**config.mk**
```make
export PLATFORM = asap7
export DESIGN_NAME = jtcop_mcu_bridge
export DESIGN_NICKNAME = d
export VERILOG_FILES = /design/src/rtl/jtcop_mcu_bridge_pkg.sv /design/src/rtl/jtcop_mcu_irq.sv /design/src/rtl/jtcop_mcu_bridge.sv
export SDC_FILE = /design/constraint.sdc
export NUM_CORES = 1
export LEC_CHECK = 0
export ABC_AREA = 1
export BUFFER_PORTS_ARGS = -buffer_cell BUFx2_ASAP7_75t_R
export CAP_MARGIN = 20
export CORE_AREA = 1 1 11.1 11.3
export CORNER = TC
export DETAILED_ROUTE_END_ITERATION = 6
export DIE_AREA = 0 0 12.1 12.3
export HOLD_SLACK_MARGIN = 8.0
export PLACE_DENSITY = 0.76
export SETUP_SLACK_MARGIN = 5.0
export SLEW_MARGIN = 0
export SYNTH_ARGS = -nofsm -noshare
export SYNTH_HDL_FRONTEND = slang
export SYNTH_SLANG_ARGS = --single-unit
```
**constraint.sdc**
```tcl
# times in ps, capacitances in fF
create_clock -name clk -period 435 [get_ports clk]
set_clock_uncertainty 20 [all_clocks]
set_input_delay 65.25 -clock clk [delete_from_list [all_inputs] [get_ports clk]]
set_output_delay 65.25 -clock clk [all_outputs]
set_load 0.5 [all_outputs]
```
**src/rtl/jtcop_mcu_bridge_pkg.sv**
```systemverilog
// Shared types and constants for the 68000 <-> i8751 MCU bridge.
package jtcop_mcu_bridge_pkg;

    typedef enum logic [1:0] {
        IDLE = 2'd0,
        REQ  = 2'd1,
        ACK  = 2'd2
    } irq_state_e;

    localparam int unsigned P2_ACK = 3;
    localparam int unsigned P2_RDH = 4;
    localparam int unsigned P2_RDL = 5;
    localparam int unsigned P2_WRL = 6;
    localparam int unsigned P2_WRH = 7;

    localparam int unsigned P1_SND_LSB = 5;
    localparam int unsigned P1_B1_LSB  = 3;
    localparam int unsigned P1_B0      = 2;
    localparam int unsigned P1_MIX_LSB = 0;
    localparam int unsigned P3_CRB_LSB = 0;

    typedef struct packed {
        logic [1:0] sndflag;
        logic [1:0] b1flg;
        logic       b0flg;
        logic [1:0] mixflg;
        logic [2:0] crback;
    } bank_flags_t;

    function automatic bank_flags_t decode_flags(input logic [6:0] p1, input logic [2:0] p3);
        bank_flags_t f;
        f.sndflag = p1[P1_SND_LSB +: 2];
        f.b1flg   = p1[P1_B1_LSB +: 2];
        f.b0flg   = p1[P1_B0];
        f.mixflg  = p1[P1_MIX_LSB +: 2];
        f.crback  = p3[P3_CRB_LSB +: 3];
        return f;
    endfunction

endpackage

```
**src/rtl/jtcop_mcu_irq.sv**
```systemverilog
// MCU INT1 request FSM: request/ack handshake, one pending slot and saturating timeout.
module jtcop_mcu_irq
    import jtcop_mcu_bridge_pkg::*;
#(
    parameter int unsigned TOUT_W  = 12,
    parameter bit          TOUT_EN = 1'b1
) (
    input  logic clk,
    input  logic rst_n,
    input  logic req_rise,
    input  logic ack_n,
    output logic int1n,
    output logic tout
);

    localparam logic [TOUT_W-1:0] CNT_MAX = '1;

    irq_state_e        state_q, state_d;
    logic [TOUT_W-1:0] cnt_q, cnt_d;
    logic              pend_q, pend_d;
    logic              tout_q, tout_d;
    logic              int1n_q, int1n_d;

    always_ff @(posedge clk) begin
        if (!rst_n) begin
            state_q <= IDLE;
            cnt_q   <= '0;
            pend_q  <= 1'b0;
            tout_q  <= 1'b0;
            int1n_q <= 1'b1;
        end else begin
            state_q <= state_d;
            cnt_q   <= cnt_d;
            pend_q  <= pend_d;
            tout_q  <= tout_d;
            int1n_q <= int1n_d;
        end
    end

    always_comb begin
        state_d = state_q;
        cnt_d   = cnt_q;
        pend_d  = pend_q;
        tout_d  = tout_q;
        case (state_q)
            IDLE: begin
                if (req_rise || pend_q) begin
                    state_d = REQ;
                    cnt_d   = '0;
                    pend_d  = 1'b0;
                end
            end
            REQ: begin
                if (req_rise) pend_d = 1'b1;
                if (!ack_n) begin
                    state_d = ACK;
                end else if (TOUT_EN && cnt_q == CNT_MAX) begin
                    state_d = IDLE;
                    tout_d  = 1'b1;
                end else if (cnt_q != CNT_MAX) begin
                    cnt_d = cnt_q + TOUT_W'(1);
                end
            end
            ACK: begin
                if (req_rise) pend_d = 1'b1;
                if (ack_n) begin
                    // a queued request restarts REQ; an edge arriving now waits in IDLE
                    state_d = pend_q ? REQ : IDLE;
                    cnt_d   = '0;
                    pend_d  = pend_q ? 1'b0 : req_rise;
                end
            end
            default: state_d = IDLE;
        endcase
        // low only while REQ is held across the edge, so the request shows one cycle after entry
        int1n_d = !(state_q == REQ && state_d == REQ);
    end

    assign int1n = int1n_q;
    assign tout  = tout_q;

endmodule

```
**src/rtl/jtcop_mcu_bridge.sv**
```systemverilog
// Glue between the 68000 bus and the i8751 port pins: command/reply latches, INT1 and bank flags.
module jtcop_mcu_bridge
    import jtcop_mcu_bridge_pkg::*;
#(
    parameter int unsigned TOUT_W  = 12,
    parameter bit          TOUT_EN = 1'b1
) (
    input  logic        clk,
    input  logic        rst_n,
    input  logic [5:0]  sec,
    input  logic [15:0] cpu_dout,
    input  logic [1:0]  cpu_dsn,
    output logic [15:0] mcu_dout,
    output logic        rsp_new,
    output logic        tout,
    input  logic [7:0]  p0o,
    input  logic [7:0]  p1o,
    input  logic [7:0]  p2o,
    input  logic [7:0]  p3o,
    output logic [7:0]  p0i,
    output logic [7:0]  p3i,
    output logic        int1n,
    output logic [1:0]  sndflag,
    output logic [1:0]  b1flg,
    output logic        b0flg,
    output logic [1:0]  mixflg,
    output logic [2:0]  crback
);

    logic [7:0]  p2l_q, p2l_d;
    logic        sec0l_q, sec0l_d;
    logic        sec1l_q, sec1l_d;
    logic [15:0] cmd_q, cmd_d;
    logic [7:0]  p0i_q, p0i_d;
    logic [15:0] mcu_dout_q, mcu_dout_d;
    logic        rsp_new_q, rsp_new_d;
    bank_flags_t flags_q, flags_d;

    logic [7:0]  p2_rise_c;
    logic        cmd_rise_c;
    logic        rsp_rise_c;
    logic        unused_c;

    assign p2_rise_c  = p2o & ~p2l_q;
    assign cmd_rise_c = sec[0] & ~sec0l_q;
    assign rsp_rise_c = sec[1] & ~sec1l_q;
    assign unused_c   = ^{sec[2], p1o[7], p3o[7:5], p2_rise_c[3:0]};

    always_ff @(posedge clk) begin
        if (!rst_n) begin
            p2l_q      <= 8'hFF;
            sec0l_q    <= 1'b0;
            sec1l_q    <= 1'b0;
            cmd_q      <= '0;
            p0i_q      <= '0;
            mcu_dout_q <= '0;
            rsp_new_q  <= 1'b0;
            flags_q    <= '0;
        end else begin
            p2l_q      <= p2l_d;
            sec0l_q    <= sec0l_d;
            sec1l_q    <= sec1l_d;
            cmd_q      <= cmd_d;
            p0i_q      <= p0i_d;
            mcu_dout_q <= mcu_dout_d;
            rsp_new_q  <= rsp_new_d;
            flags_q    <= flags_d;
        end
    end

    always_comb begin
        p2l_d      = p2o;
        sec0l_d    = sec[0];
        sec1l_d    = sec[1];
        cmd_d      = cmd_q;
        p0i_d      = p0i_q;
        mcu_dout_d = mcu_dout_q;
        rsp_new_d  = rsp_new_q;
        flags_d    = decode_flags(p1o[6:0], p3o[2:0]);

        if (cmd_rise_c) begin
            if (!cpu_dsn[1]) cmd_d[15:8] = cpu_dout[15:8];
            if (!cpu_dsn[0]) cmd_d[7:0]  = cpu_dout[7:0];
        end
        if (p2_rise_c[P2_RDH]) p0i_d = cmd_q[15:8];
        if (p2_rise_c[P2_RDL]) p0i_d = cmd_q[7:0];
        if (p2_rise_c[P2_WRL]) mcu_dout_d[7:0]  = p0o;
        if (p2_rise_c[P2_WRH]) mcu_dout_d[15:8] = p0o;
        if (rsp_rise_c)        rsp_new_d = 1'b0;
        if (p2_rise_c[P2_WRH]) rsp_new_d = 1'b1;
    end

    jtcop_mcu_irq #(
        .TOUT_W  (TOUT_W),
        .TOUT_EN (TOUT_EN)
    ) u_irq (
        .clk      (clk),
        .rst_n    (rst_n),
        .req_rise (cmd_rise_c),
        .ack_n    (p2o[P2_ACK]),
        .int1n    (int1n),
        .tout     (tout)
    );

    assign mcu_dout = mcu_dout_q;
    assign rsp_new  = rsp_new_q;
    assign p0i      = p0i_q;
    assign p3i      = {sec[5:3], p3o[4:0]};
    assign sndflag  = flags_q.sndflag;
    assign b1flg    = flags_q.b1flg;
    assign b0flg    = flags_q.b0flg;
    assign mixflg   = flags_q.mixflg;
    assign crback   = flags_q.crback;

endmodule
```
# ---- Word-level counts from Yosys, hierarchy flattened
# Index checks and enable logic that the tools add are counted.
dict set report classes {
  n_addsub 1
  eq_ne 10
  muxes 21
  bitwise_logic 8
  reduce_logical 12
}
# operator n
set ops {}
lappend ops {{$mux W12} 5}
lappend ops {{$pmux W12 S3} 1}
lappend ops {{$mux W8} 2}
lappend ops {{$add A12 B1 Y12 const B} 1}
lappend ops {{$eq A12 B12 Y1 const B} 1}
lappend ops {{$ne A12 B12 Y1 const B} 1}
lappend ops {{$and A8 B8 Y8} 1}
lappend ops {{$mux W2} 4}
lappend ops {{$not A8 Y8} 1}
lappend ops {{$mux W1} 7}
lappend ops {{$ne A2 B2 Y1 const B} 3}
lappend ops {{$pmux W2 S3} 1}
lappend ops {{$reduce_and A2 Y1} 3}
lappend ops {{$reduce_and A6 Y1} 1}
lappend ops {{$eq A2 B1 Y1 const B} 2}
lappend ops {{$ne A2 B1 Y1 const B} 2}
lappend ops {{$not A1 Y1} 4}
lappend ops {{$reduce_bool A2 Y1} 2}
lappend ops {{$pmux W1 S3} 1}
lappend ops {{$reduce_and A3 Y1} 1}
lappend ops {{$reduce_bool A3 Y1} 1}
lappend ops {{$and A1 B1 Y1} 2}
lappend ops {{$eq A2 B2 Y1 const B} 1}
lappend ops {{$logic_not A2 Y1} 1}
lappend ops {{3 further kinds} 3}
dict set report totals {
  reg_bits 78
  input_bits 58
  output_inout_bits 45
  wordCells 71
}

# ---- Logic depth before layout (Yosys ltp)
# Gate-level depths: netlist of the first run.
dict set report logic_depth {
  word_depth 8
  mapped_depth 8
  ltp_nobuf 8
}

# ---- Cells and area by module
# Synthesis of the first run repeated with hierarchy kept, for this count alone.
dict set report unflattened {
  hier_cells 453
  hier_area_um2 55.637
}
# module instances cells_each area_each_um2 seq_area_each_um2
set modules_own_cells {}
lappend modules_own_cells {jtcop_mcu_bridge 1 298 37.952 16.621}
lappend modules_own_cells {jtcop_mcu_irq 1 155 17.686 4.957}

# ---- Worst setup path before layout of the first run
# Ideal clock, no wire load.
dict set report synth_timing {
  path_type {flip-flop to flip-flop}
  from {register u_irq.cnt_q[1]}
  to {register u_irq.cnt_q[11]}
  setup_ps 20.5
  arrival_time_ps 239.1
  t_required_ps 394.5
  slack_ps 155.4
  stages_incl_launch_ff 8
  n_path_buf 0
  synth_period_minus_slack_ps 279.6
  path_cell_list {DFFHQNx1 > NOR2x2 > NAND2x2 > NOR2x2 > NAND2x2 > OAI21x1 > NOR2x1 > NOR2x1}
}
dict set report synth_via {
  elab_chain_cells 5
  word_cells_on_any_way 10
  cone_classes {1 x add/sub; 4 x eq/ne; 4 x mux; 1 x reduce/logical}
}
# element line_no
set synth_rtl {}
lappend synth_rtl {{start: declaration} jtcop_mcu_irq.sv:19} ;# logic [TOUT_W-1:0] cnt_q, cnt_d;
lappend synth_rtl {{start signal: assignment} jtcop_mcu_irq.sv:33} ;# cnt_q <= cnt_d;
lappend synth_rtl {{$add A12 B1 Y12} jtcop_mcu_irq.sv:61} ;# cnt_d = cnt_q + TOUT_W'(1);
lappend synth_rtl {{$mux W12} jtcop_mcu_irq.sv:60} ;# end else if (cnt_q != CNT_MAX) begin
lappend synth_rtl {{$mux W12} jtcop_mcu_irq.sv:57} ;# end else if (TOUT_EN && cnt_q == CNT_MAX) begin
lappend synth_rtl {{$mux W12} jtcop_mcu_irq.sv:55} ;# if (!ack_n) begin
lappend synth_rtl {{$pmux W12 S3} jtcop_mcu_irq.sv:45} ;# case (state_q)
# Parallel ways exist; a longest one is shown, timed or not. The select of a mux whose other input is x is not followed.
# A chain may end at the register's enable or synchronous reset.

# ---- Final worst setup path of the first run
dict set report layout_timing {
  from {register u_irq.cnt_q[0]}
  to {register u_irq.cnt_q[4]}
}
# Same word-level chain as after synthesis.

==> results of run 1 <==
[how the worst max path moves through the flow]
stage | startpoint | end | slack (ps) | depth (start not counted)
floorplan | u_irq.cnt_q[1] | u_irq.cnt_q[11] | 155 | 7
global placement | p2o[5] | p0i[6] | 125 | 5
detailed placement | p2o[5] | p0i[2] | 124 | 5
CTS | u_irq.cnt_q[0] | u_irq.cnt_q[4] | 126 | 7
global route | u_irq.cnt_q[0] | u_irq.cnt_q[4] | 113 | 7
finish | u_irq.cnt_q[0] | u_irq.cnt_q[4] | 126 | 7
[synthesized netlist by cell type]
cell       n  area share (%)
NAND2x1   44             7.8
BUFx2     23             3.4
NOR2x1    37             6.5
XOR2x2     1            0.32
OA211x2   32             7.5
NAND2x2    2            0.59
NOR2x2     2            0.59
AND3x1     2            0.35
OR3x1     17             3.0
NOR3x1     1            0.32
AO32x1     1            0.24
AO21x1     8             1.4
OA21x2    22             4.5
BUFx3      1            0.18
DFFHQNx1  74              44
AO221x1    1            0.29
AOI21x1   23             5.4
INVx1     75             6.6
AND2x2    19             3.4
AO22x1     1            0.26
OAI21x1   13             3.1
OR2x2      4            0.71
[state kept, by name (all words and copies together), names as in the netlist]
signal         cells
cmd_q             16
mcu_dout          16
u_irq.cnt_q       12
p0i                8
p2l_q              4
crback             3
b1flg              2
mixflg             2
sndflag            2
u_irq.state_q      2
b0flg              1
rsp_new            1
sec0l_q            1
sec1l_q            1
u_irq.int1n        1
u_irq.pend_q       1
u_irq.tout         1
[power by group through the flow]
| stage | combinational, W | clock [W] | sequential [W] |
|---|---|---|---|
| after floorplan | 0.0000565 | 0 | 0.000229 |
| after global placement | 0.0000753 | 0 | 0.000229 |
| after detailed placement | 0.0000759 | 0 | 0.000229 |
| after CTS | 0.0000810 | 0.000156 | 0.000220 |
| after global routing | 0.0000861 | 0.000161 | 0.000221 |
| final | 0.0000816 | 0.000154 | 0.000220 |
[layer usage]
metal / vias to the layer above / wire [um]
M1: 1499 / -
M2: 1882 / 358
M3: 159 / 460
M4: 70 / 77
M5: 2 / 52
M6: 0 / 0
M7: - / 0
[cell families after synthesis]
group           after synthesis  synth area share [%]
compound gates              101                  22.7
xor+xnor                      1                 0.324
buf+inv                      99                  10.2
flops                        74                  43.5
simple gates                128                  23.2
[worst max-delay path, cell delays in order (launching register included)]
cell      delay, ps
DFFHQNx1         75
NOR2x2           27
NAND2x2          38
NOR2x2           30
NAND2x2          25
OAI21x1          42
NAND2x1          27
AOI21x1          12
[through the flow]
step	worst slack [ps]	cell area, um2
2_1_floorplan	155	49.6
3_3_place_gp	125	56.6
3_5_place_dp	124	56.6
4_1_cts	126	61.1
5_1_grt	113	61.6
6_report	126	61.6
[area by class of cell]
type | instances | area, um2
timing repair buffer | 127 | 9.39
tap | 74 | 2.16
multi-input combinational | 230 | 22.9
clock buffer | 14 | 1.82
inverter | 75 | 3.28
sequential | 74 | 21.6
fill | 536 | 38.8
clock inverter | 2 | 0.423
==> impl_metrics.env, run 1 <==
export IMPL_powerDensity_nw_per_um2=7410
export IMPL_synth_cell_types=22
export IMPL_required_ps=473
export IMPL_hold_path_end="mcu_dout[8]"
export IMPL_postCtsSetupBuffers=0
export IMPL_drive_gt1_share_pct=43.1
export IMPL_ys_seq_area_share_pct=43.5
export IMPL_holdCritPathClass="in2reg"
export IMPL_syn_instance_count=403
export IMPL_final_cells=596
export IMPL_clock_sinks=74
export IMPL_grt_overflow=0
export IMPL_grt_pass1_wl_um=1570
export IMPL_postCtsHoldBufs=32
export IMPL_cts_reportedPaths_clkPinSlew_ps=41
export IMPL_hold_depth=3
export IMPL_placed_cells=542
export IMPL_netlist_area_um2=49.6
export IMPL_min_period_over_period_pct=71.0
export IMPL_switching_share_pct=27.2
export IMPL_cts_resized_gates=0
export IMPL_core_area_um2=100
export IMPL_critPathMaxFanout=9
export IMPL_grt_pass1_vias=3564
export IMPL_tns_ps=0
export IMPL_dr_first_iter_drc_count=66
export IMPL_grt_max_degree=33
export IMPL_period_minus_slack_ps=309
export IMPL_relSlewSlack_pct=51.4
export IMPL_slew_viol_final=0
export IMPL_p_leak_nw=53.2
export IMPL_synth_nets=461
export IMPL_drv_cap=0
export IMPL_detail_route_antenna_nets=0
export IMPL_port_buffers=84
export IMPL_drc=0
export IMPL_rsz0062_at_grt="no"
export IMPL_avgRoutedWirePerCell_um=1.59
export IMPL_final_common_cell="BUFx2"
export IMPL_power_frac_seq_pct=48.3
export IMPL_worst_slew_pin_slew_ps=155
export IMPL_gr_usage_m3_pct=16.0
export IMPL_critPathKind="reg2reg"
export IMPL_synthToLayoutAreaGrowth_pct=24.3
export IMPL_first_pass_iters=2
export IMPL_most_common_layout_cells="131 x BUFx2, 75 x INVx1, 74 x DFFHQNx1"
export IMPL_wl_um=950
export IMPL_die_area_um2=149
export IMPL_irDropWorstVdd_v=0.00309
export IMPL_cp_start_kind="register"
export IMPL_die_w_um=12.1
export IMPL_gp_routability_congestion=0.526
export IMPL_rrSetupSlack_ps=126
export IMPL_reg2reg_depth=7
export IMPL_cts_tree="built"
export IMPL_nNetsFinal=575
export IMPL_hold_viol=0
export IMPL_fmax_mhz=3240
export IMPL_clk_latency_ps=65
export IMPL_hold_worst_slack_ps=13.9
export IMPL_intPower_w=0.000332
export IMPL_power_switching_w=0.000124
export IMPL_num_vias=3612
export IMPL_fin_total_pwr_w=0.000456
export IMPL_ys_warnings_count=1
export IMPL_grtUsagem2_pct=16.4
export IMPL_clockRootBuffer="BUFx2"
export IMPL_setup_viol=0
export IMPL_cts_path_max_buffers=2
export IMPL_hold_start="p0o[0]"
export IMPL_p_comb_share_pct=17.9
export IMPL_ioPinCount=103
export IMPL_power_frac_clock_pct=33.8
export IMPL_cts_inserted_buffers=9
export IMPL_avgSynthCellArea_um2=0.123
export IMPL_synth_seq_cells=74
export IMPL_crit_path_end_kind="register"
export IMPL_die_y_um=12.3
export IMPL_diodes=0
export IMPL_finalCoreUtilization_pct=61.4
export IMPL_htreeDepth=3
export IMPL_start_util_pct=49.4
export IMPL_vias_per_cell=6.06
export IMPL_dp_hpwl_um=675
export IMPL_reg2reg_from="u_irq.cnt_q[0]"
export IMPL_grt_usage_pct=8.04
export IMPL_m4_usage_pct=3.06
export IMPL_row_count=37
export IMPL_outcome="complete, no violations"
export IMPL_timing_rr_end="u_irq.cnt_q[4]"
export IMPL_arrival_ps=347
export IMPL_grt_busiest_layer="M2"
Power figures use the tool's default switching activity.
==> run 2, diff against run 1 <==
Clock period 435 ps to 310 ps, I/O delays scaled along.
==> impl_metrics.env, run 2 (synthesis gave the netlist of run 1 again) <==
export IMPL_worst_slew_pin_slew_ps=144
export IMPL_reg2reg_depth=8
export IMPL_slowest_delay_ps=74
export IMPL_htreeDepth=3
export IMPL_cp_slowest_cell="DFFHQNx1"
export IMPL_crit_start="u_irq.cnt_q[0]"
export IMPL_relSlewSlack_pct=54.8
export IMPL_wl_m2_um=374
export IMPL_die_y_um=12.3
export IMPL_drc=0
export IMPL_wl_um=1000
export IMPL_num_vias=3855
export IMPL_cts_reportedPaths_clkPinSlew_ps=42
export IMPL_drive_gt1_share_pct=49.1
export IMPL_cp_start_kind="register"
export IMPL_holdCritPathClass="in2reg"
export IMPL_arrival_ps=317
export IMPL_die_area_um2=149
export IMPL_fin_total_pwr_w=0.000612
export IMPL_postCtsSetupBuffers=0
export IMPL_timing_rr_end="u_irq.cnt_q[7]"
export IMPL_gp_routability_congestion=0.530
export IMPL_rsz0062_at_grt="no"
export IMPL_period_minus_slack_ps=285
export IMPL_slew_viol_final=0
export IMPL_most_common_layout_cells="184 x BUFx2, 75 x INVx1, 74 x DFFHQNx1"
export IMPL_fill_cells=500
export IMPL_drv_cap=0
export IMPL_rrSetupSlack_ps=25
export IMPL_hold_start="p2o[3]"
export IMPL_clockRootBuffer="BUFx2"
export IMPL_cp_endpoint="u_irq.cnt_q[7]"
export IMPL_dr_wl_m4_um=87
export IMPL_critPathKind="reg2reg"
export IMPL_row_count=37
export IMPL_hold_viol=0
export IMPL_setup_viol=0
export IMPL_outcome="complete, no violations"
export IMPL_diodes=0
export IMPL_dr_wl_m3_um=493
export IMPL_grt_pass1_wl_um=1700
export IMPL_powerDensity_nw_per_um2=9320
export IMPL_port_buffers=84
export IMPL_grt_pass1_vias=3950
export IMPL_cts_inserted_buffers=9
export IMPL_placed_cells=550
export IMPL_grt_usage_pct=8.64
export IMPL_ioPinCount=103
export IMPL_vias_per_cell=5.87
export IMPL_reg2reg_from="u_irq.cnt_q[0]"
export IMPL_grt_max_degree=55
export IMPL_crit_path_end_kind="register"
export IMPL_final_common_cell="BUFx2"
export IMPL_fmax_mhz=3500
export IMPL_synthToLayoutAreaGrowth_pct=32.5
export IMPL_start_util_pct=49.4
export IMPL_detail_route_antenna_nets=0
export IMPL_clk_latency_ps=69
export IMPL_path_cells="NOR2x2 -> NAND2x2 -> BUFx3 -> NOR3x1 -> AOI21x1 -> BUFx3 -> NAND2x1 -> AOI21x1"
export IMPL_required_ps=342
export IMPL_avgRoutedWirePerCell_um=1.53
export IMPL_critPathMaxFanout=6
export IMPL_grt_overflow=0
export IMPL_core_area_um2=100
export IMPL_die_w_um=12.1
export IMPL_cts_path_max_buffers=2
export IMPL_nNetsFinal=636
export IMPL_dr_first_iter_drc_count=95
export IMPL_irDropWorstVdd_v=0.00304
export IMPL_dp_hpwl_um=677
export IMPL_tns_ps=0
export IMPL_min_period_over_period_pct=92.1
export IMPL_cts_tree="built"
export IMPL_p_leak_nw=57.6
export IMPL_clock_sinks=74
export IMPL_final_cells=657
export IMPL_first_pass_iters=4
## run 2: cell types whose count changed in the layout (fill, tap and decap cells not counted), sizes merged
cell,before,now
BUF,141,199
INV,76,79
## run 2: area by class of cell
| class | count | area, um2 | area share, % |
|---|---|---|---|
| sequential | 74 | 21.6 | 32.9 |
| clock inverter | 5 | 0.758 | 1.16 |
| clock buffer | 11 | 0.977 | 1.49 |
| timing repair buffer | 188 | 14.0 | 21.3 |
| multi-input combinational | 230 | 22.9 | 34.9 |
| inverter | 75 | 3.28 | 5.00 |
| tap | 74 | 2.16 | 3.29 |
## run 2: layer usage
metal / up-vias / global-route usage, % / part of all wire (%)
M7: - / 0 / 0
M5: 0 / 3.44 / 4.7
M4: 66 / 3.43 / 8.7
M3: 181 / 17.7 / 49
M2: 1987 / 17.7 / 37
M6: 0 / 0 / 0
M1: 1621 / - / -
## run 2: report_power, final
part,internal [W],switching [W]
Sequential,0.000299,0.00000948
Combinational,0.0000668,0.0000639
Clock,0.0000595,0.000113
Total,0.000425,0.000186
## run 2: worst max-delay path: cells and delay by family, from the launching register on
family	cells	cell delay (ps)
and+or+nand+nor	4	82
AOI/OAI and AO/OA	2	29
DFF	1	74
buffers and inverters	2	62
## run 2: worst min path at each step
stage,depth (start not counted),to
2_1_floorplan,1,b0flg
3_3_place_gp,2,u_irq.tout
3_5_place_dp,2,u_irq.tout
4_1_cts,3,cmd_q[15]
5_1_grt,5,rsp_new
6_report,5,u_irq.state_q[1]
## run 2: timing repair
action,4_1_cts,5_1_grt
gates resized for setup,0,0
hold buffers,90,1
setup endpoints to repair,0,0
hold endpoints to repair,53,1
## run 2: metrics by stage
step           instance area (um2)  hold WS (ps)  util [%]  worst slack [ps]
2_1_floorplan                 49.6          32.5         -              30.4
3_3_place_gp                  57.3          43.5      57.1              32.6
3_5_place_dp                  57.3          44.3      57.1              32.6
4_1_cts                       65.6          8.15      65.3              22.8
5_1_grt                       65.6          9.29      65.4              13.2
6_report                      65.6          13.2      65.4              24.6
==> run 3, diff against run 2 <==
Settings changed: CORE_AREA 1 1 11.1 11.3 to 1.5 1.5 11.7 11.9, DIE_AREA 0 0 12.1 12.3 to 0 0 13.2 13.4, PLACE_DENSITY 0.76 to 0.75.
Clock period 310 ps to 355 ps, I/O delays scaled along.
==> impl_metrics.env, run 3 (synthesis gave the netlist of run 1 again) <==
export IMPL_holdCritPathClass="in2reg"
export IMPL_cp_slowest_cell="DFFHQNx1"
export IMPL_core_area_um2=104
export IMPL_irDropWorstVdd_v=0.00295
export IMPL_cts_tree="built"
export IMPL_drc=0
export IMPL_final_cells=614
export IMPL_crit_path_end_kind="register"
export IMPL_clk_latency_ps=64
export IMPL_cts_reportedPaths_clkPinSlew_ps=35
export IMPL_grt_pass1_vias=3560
export IMPL_clockRootBuffer="BUFx2"
export IMPL_critPathKind="reg2reg"
export IMPL_grt_usage_pct=6.94
export IMPL_avgRoutedWirePerCell_um=1.61
export IMPL_cts_path_max_buffers=2
export IMPL_htreeDepth=3
export IMPL_fill_cells=564
export IMPL_wl_um=989
export IMPL_gp_routability_congestion=0.551
export IMPL_crit_family="simple AND/OR/NAND/NOR gates"
export IMPL_row_count=38
export IMPL_worst_slew_pin_slew_ps=163
export IMPL_placed_cells=544
export IMPL_postCtsSetupBuffers=0
export IMPL_port_buffers=84
export IMPL_path_cells="NOR2x2 -> NAND2x2 -> NOR2x2 -> NAND2x2 -> OAI21x1 -> NAND2x1 -> AOI21x1"
export IMPL_relSlewSlack_pct=49.2
export IMPL_clock_sinks=74
export IMPL_most_common_layout_cells="150 x BUFx2, 75 x INVx1, 74 x DFFHQNx1"
export IMPL_cp_num_cells=7
export IMPL_final_common_cell="BUFx2"
export IMPL_dp_hpwl_um=719
export IMPL_die_w_um=13.2
export IMPL_slew_viol_final=0
export IMPL_pre_cts_slack_ps=51.7
export IMPL_reg2reg_depth=7
export IMPL_period_minus_slack_ps=307
export IMPL_start_util_pct=47.6
export IMPL_die_y_um=13.4
export IMPL_grt_max_degree=34
export IMPL_first_pass_iters=4
export IMPL_synthToLayoutAreaGrowth_pct=24.9
export IMPL_drv_cap=0
export IMPL_grt_overflow=0
export IMPL_powerDensity_nw_per_um2=8050
export IMPL_grt_pass1_wl_um=1640
export IMPL_detail_route_antenna_nets=0
export IMPL_rsz0062_at_grt="no"
export IMPL_min_period_over_period_pct=86.4
export IMPL_hold_depth=3
export IMPL_vias_per_cell=6.04
export IMPL_crit_buf_inv=0
export IMPL_place_area_um2=56.7
export IMPL_arrival_ps=344
export IMPL_ioPinCount=103
export IMPL_slowest_delay_ps=72
export IMPL_fmax_mhz=3260
export IMPL_tns_ps=0
export IMPL_setup_slack_ps=48.4
export IMPL_cts_inserted_buffers=9
export IMPL_required_ps=392
export IMPL_fin_area_um2=61.9
export IMPL_outcome="complete, no violations"
export IMPL_setup_viol=0
export IMPL_dr_first_iter_drc_count=61
export IMPL_p_leak_nw=53.0
export IMPL_cp_start_kind="register"
export IMPL_critPathMaxFanout=9
export IMPL_nNetsFinal=592
export IMPL_die_area_um2=177
export IMPL_drive_gt1_share_pct=44.8
export IMPL_diodes=0
export IMPL_hold_viol=0
export IMPL_num_vias=3706
export IMPL_finalCoreUtilization_pct=59.4
## run 3: cell count changes in the layout (fill, tap and decap cells not counted), sizes merged
| cell | delta |
|---|---|
| INV | -2 |
| BUF | -42 |
| CKINVDC | -1 |
## run 3: worst register-to-register path: cells and delay by family (launching register included)
kind | cells | stage delay [ps]
compound gates | 2 | 54
simple gates | 5 | 155
flops | 1 | 72
## run 3: timing repair
item / 4_1_cts / 5_1_grt
hold endpoints to repair: 35 / 6
hold buffers: 49 / 6
resized for setup: 0 / 0
## run 3: per-stage QoR
step                      power (W)  hold slack [ps]
final                      0.000498             15.5
after global routing       0.000514             8.80
after CTS                  0.000500             9.90
after detailed placement   0.000374             46.3
after global placement     0.000373             47.6
after floorplan            0.000349             39.3
## run 3: final timing paths
check,startpoint,end,slack [ps]
setup / recovery,u_irq.cnt_q[0],u_irq.cnt_q[3],48
hold / removal,p0o[2],mcu_dout[2],15
setup reg to reg,u_irq.cnt_q[0],u_irq.cnt_q[3],48
hold reg to reg,sec1l_q,rsp_new,44
## run 3: final cells by class
type	count	area, um2	area share [%]
multi-input combinational	230	22.9	37.1
sequential	74	21.6	34.9
timing repair buffer	144	10.7	17.3
inverter	75	3.28	5.30
tap	76	2.22	3.58
clock buffer	13	1.04	1.67
clock inverter	2	0.146	0.236
## run 3: routing by layer
metal	routed length (um)	GRT usage, %	vias up
M4	69	2.30	65
M2	377	14.5	1936
M5	57	3.04	4
M1	-	-	1532
M6	0	0.0693	0
M7	0	0	-
M3	484	14.0	169
## run 3: power breakdown
group          total [W]  switching, W  leakage [nW]  internal, W
Combinational   0.000103     0.0000525          35.3    0.0000503
Clock           0.000125     0.0000821          1.18    0.0000433
Sequential      0.000270    0.00000853          16.5     0.000262
Total           0.000498      0.000143          53.0     0.000355
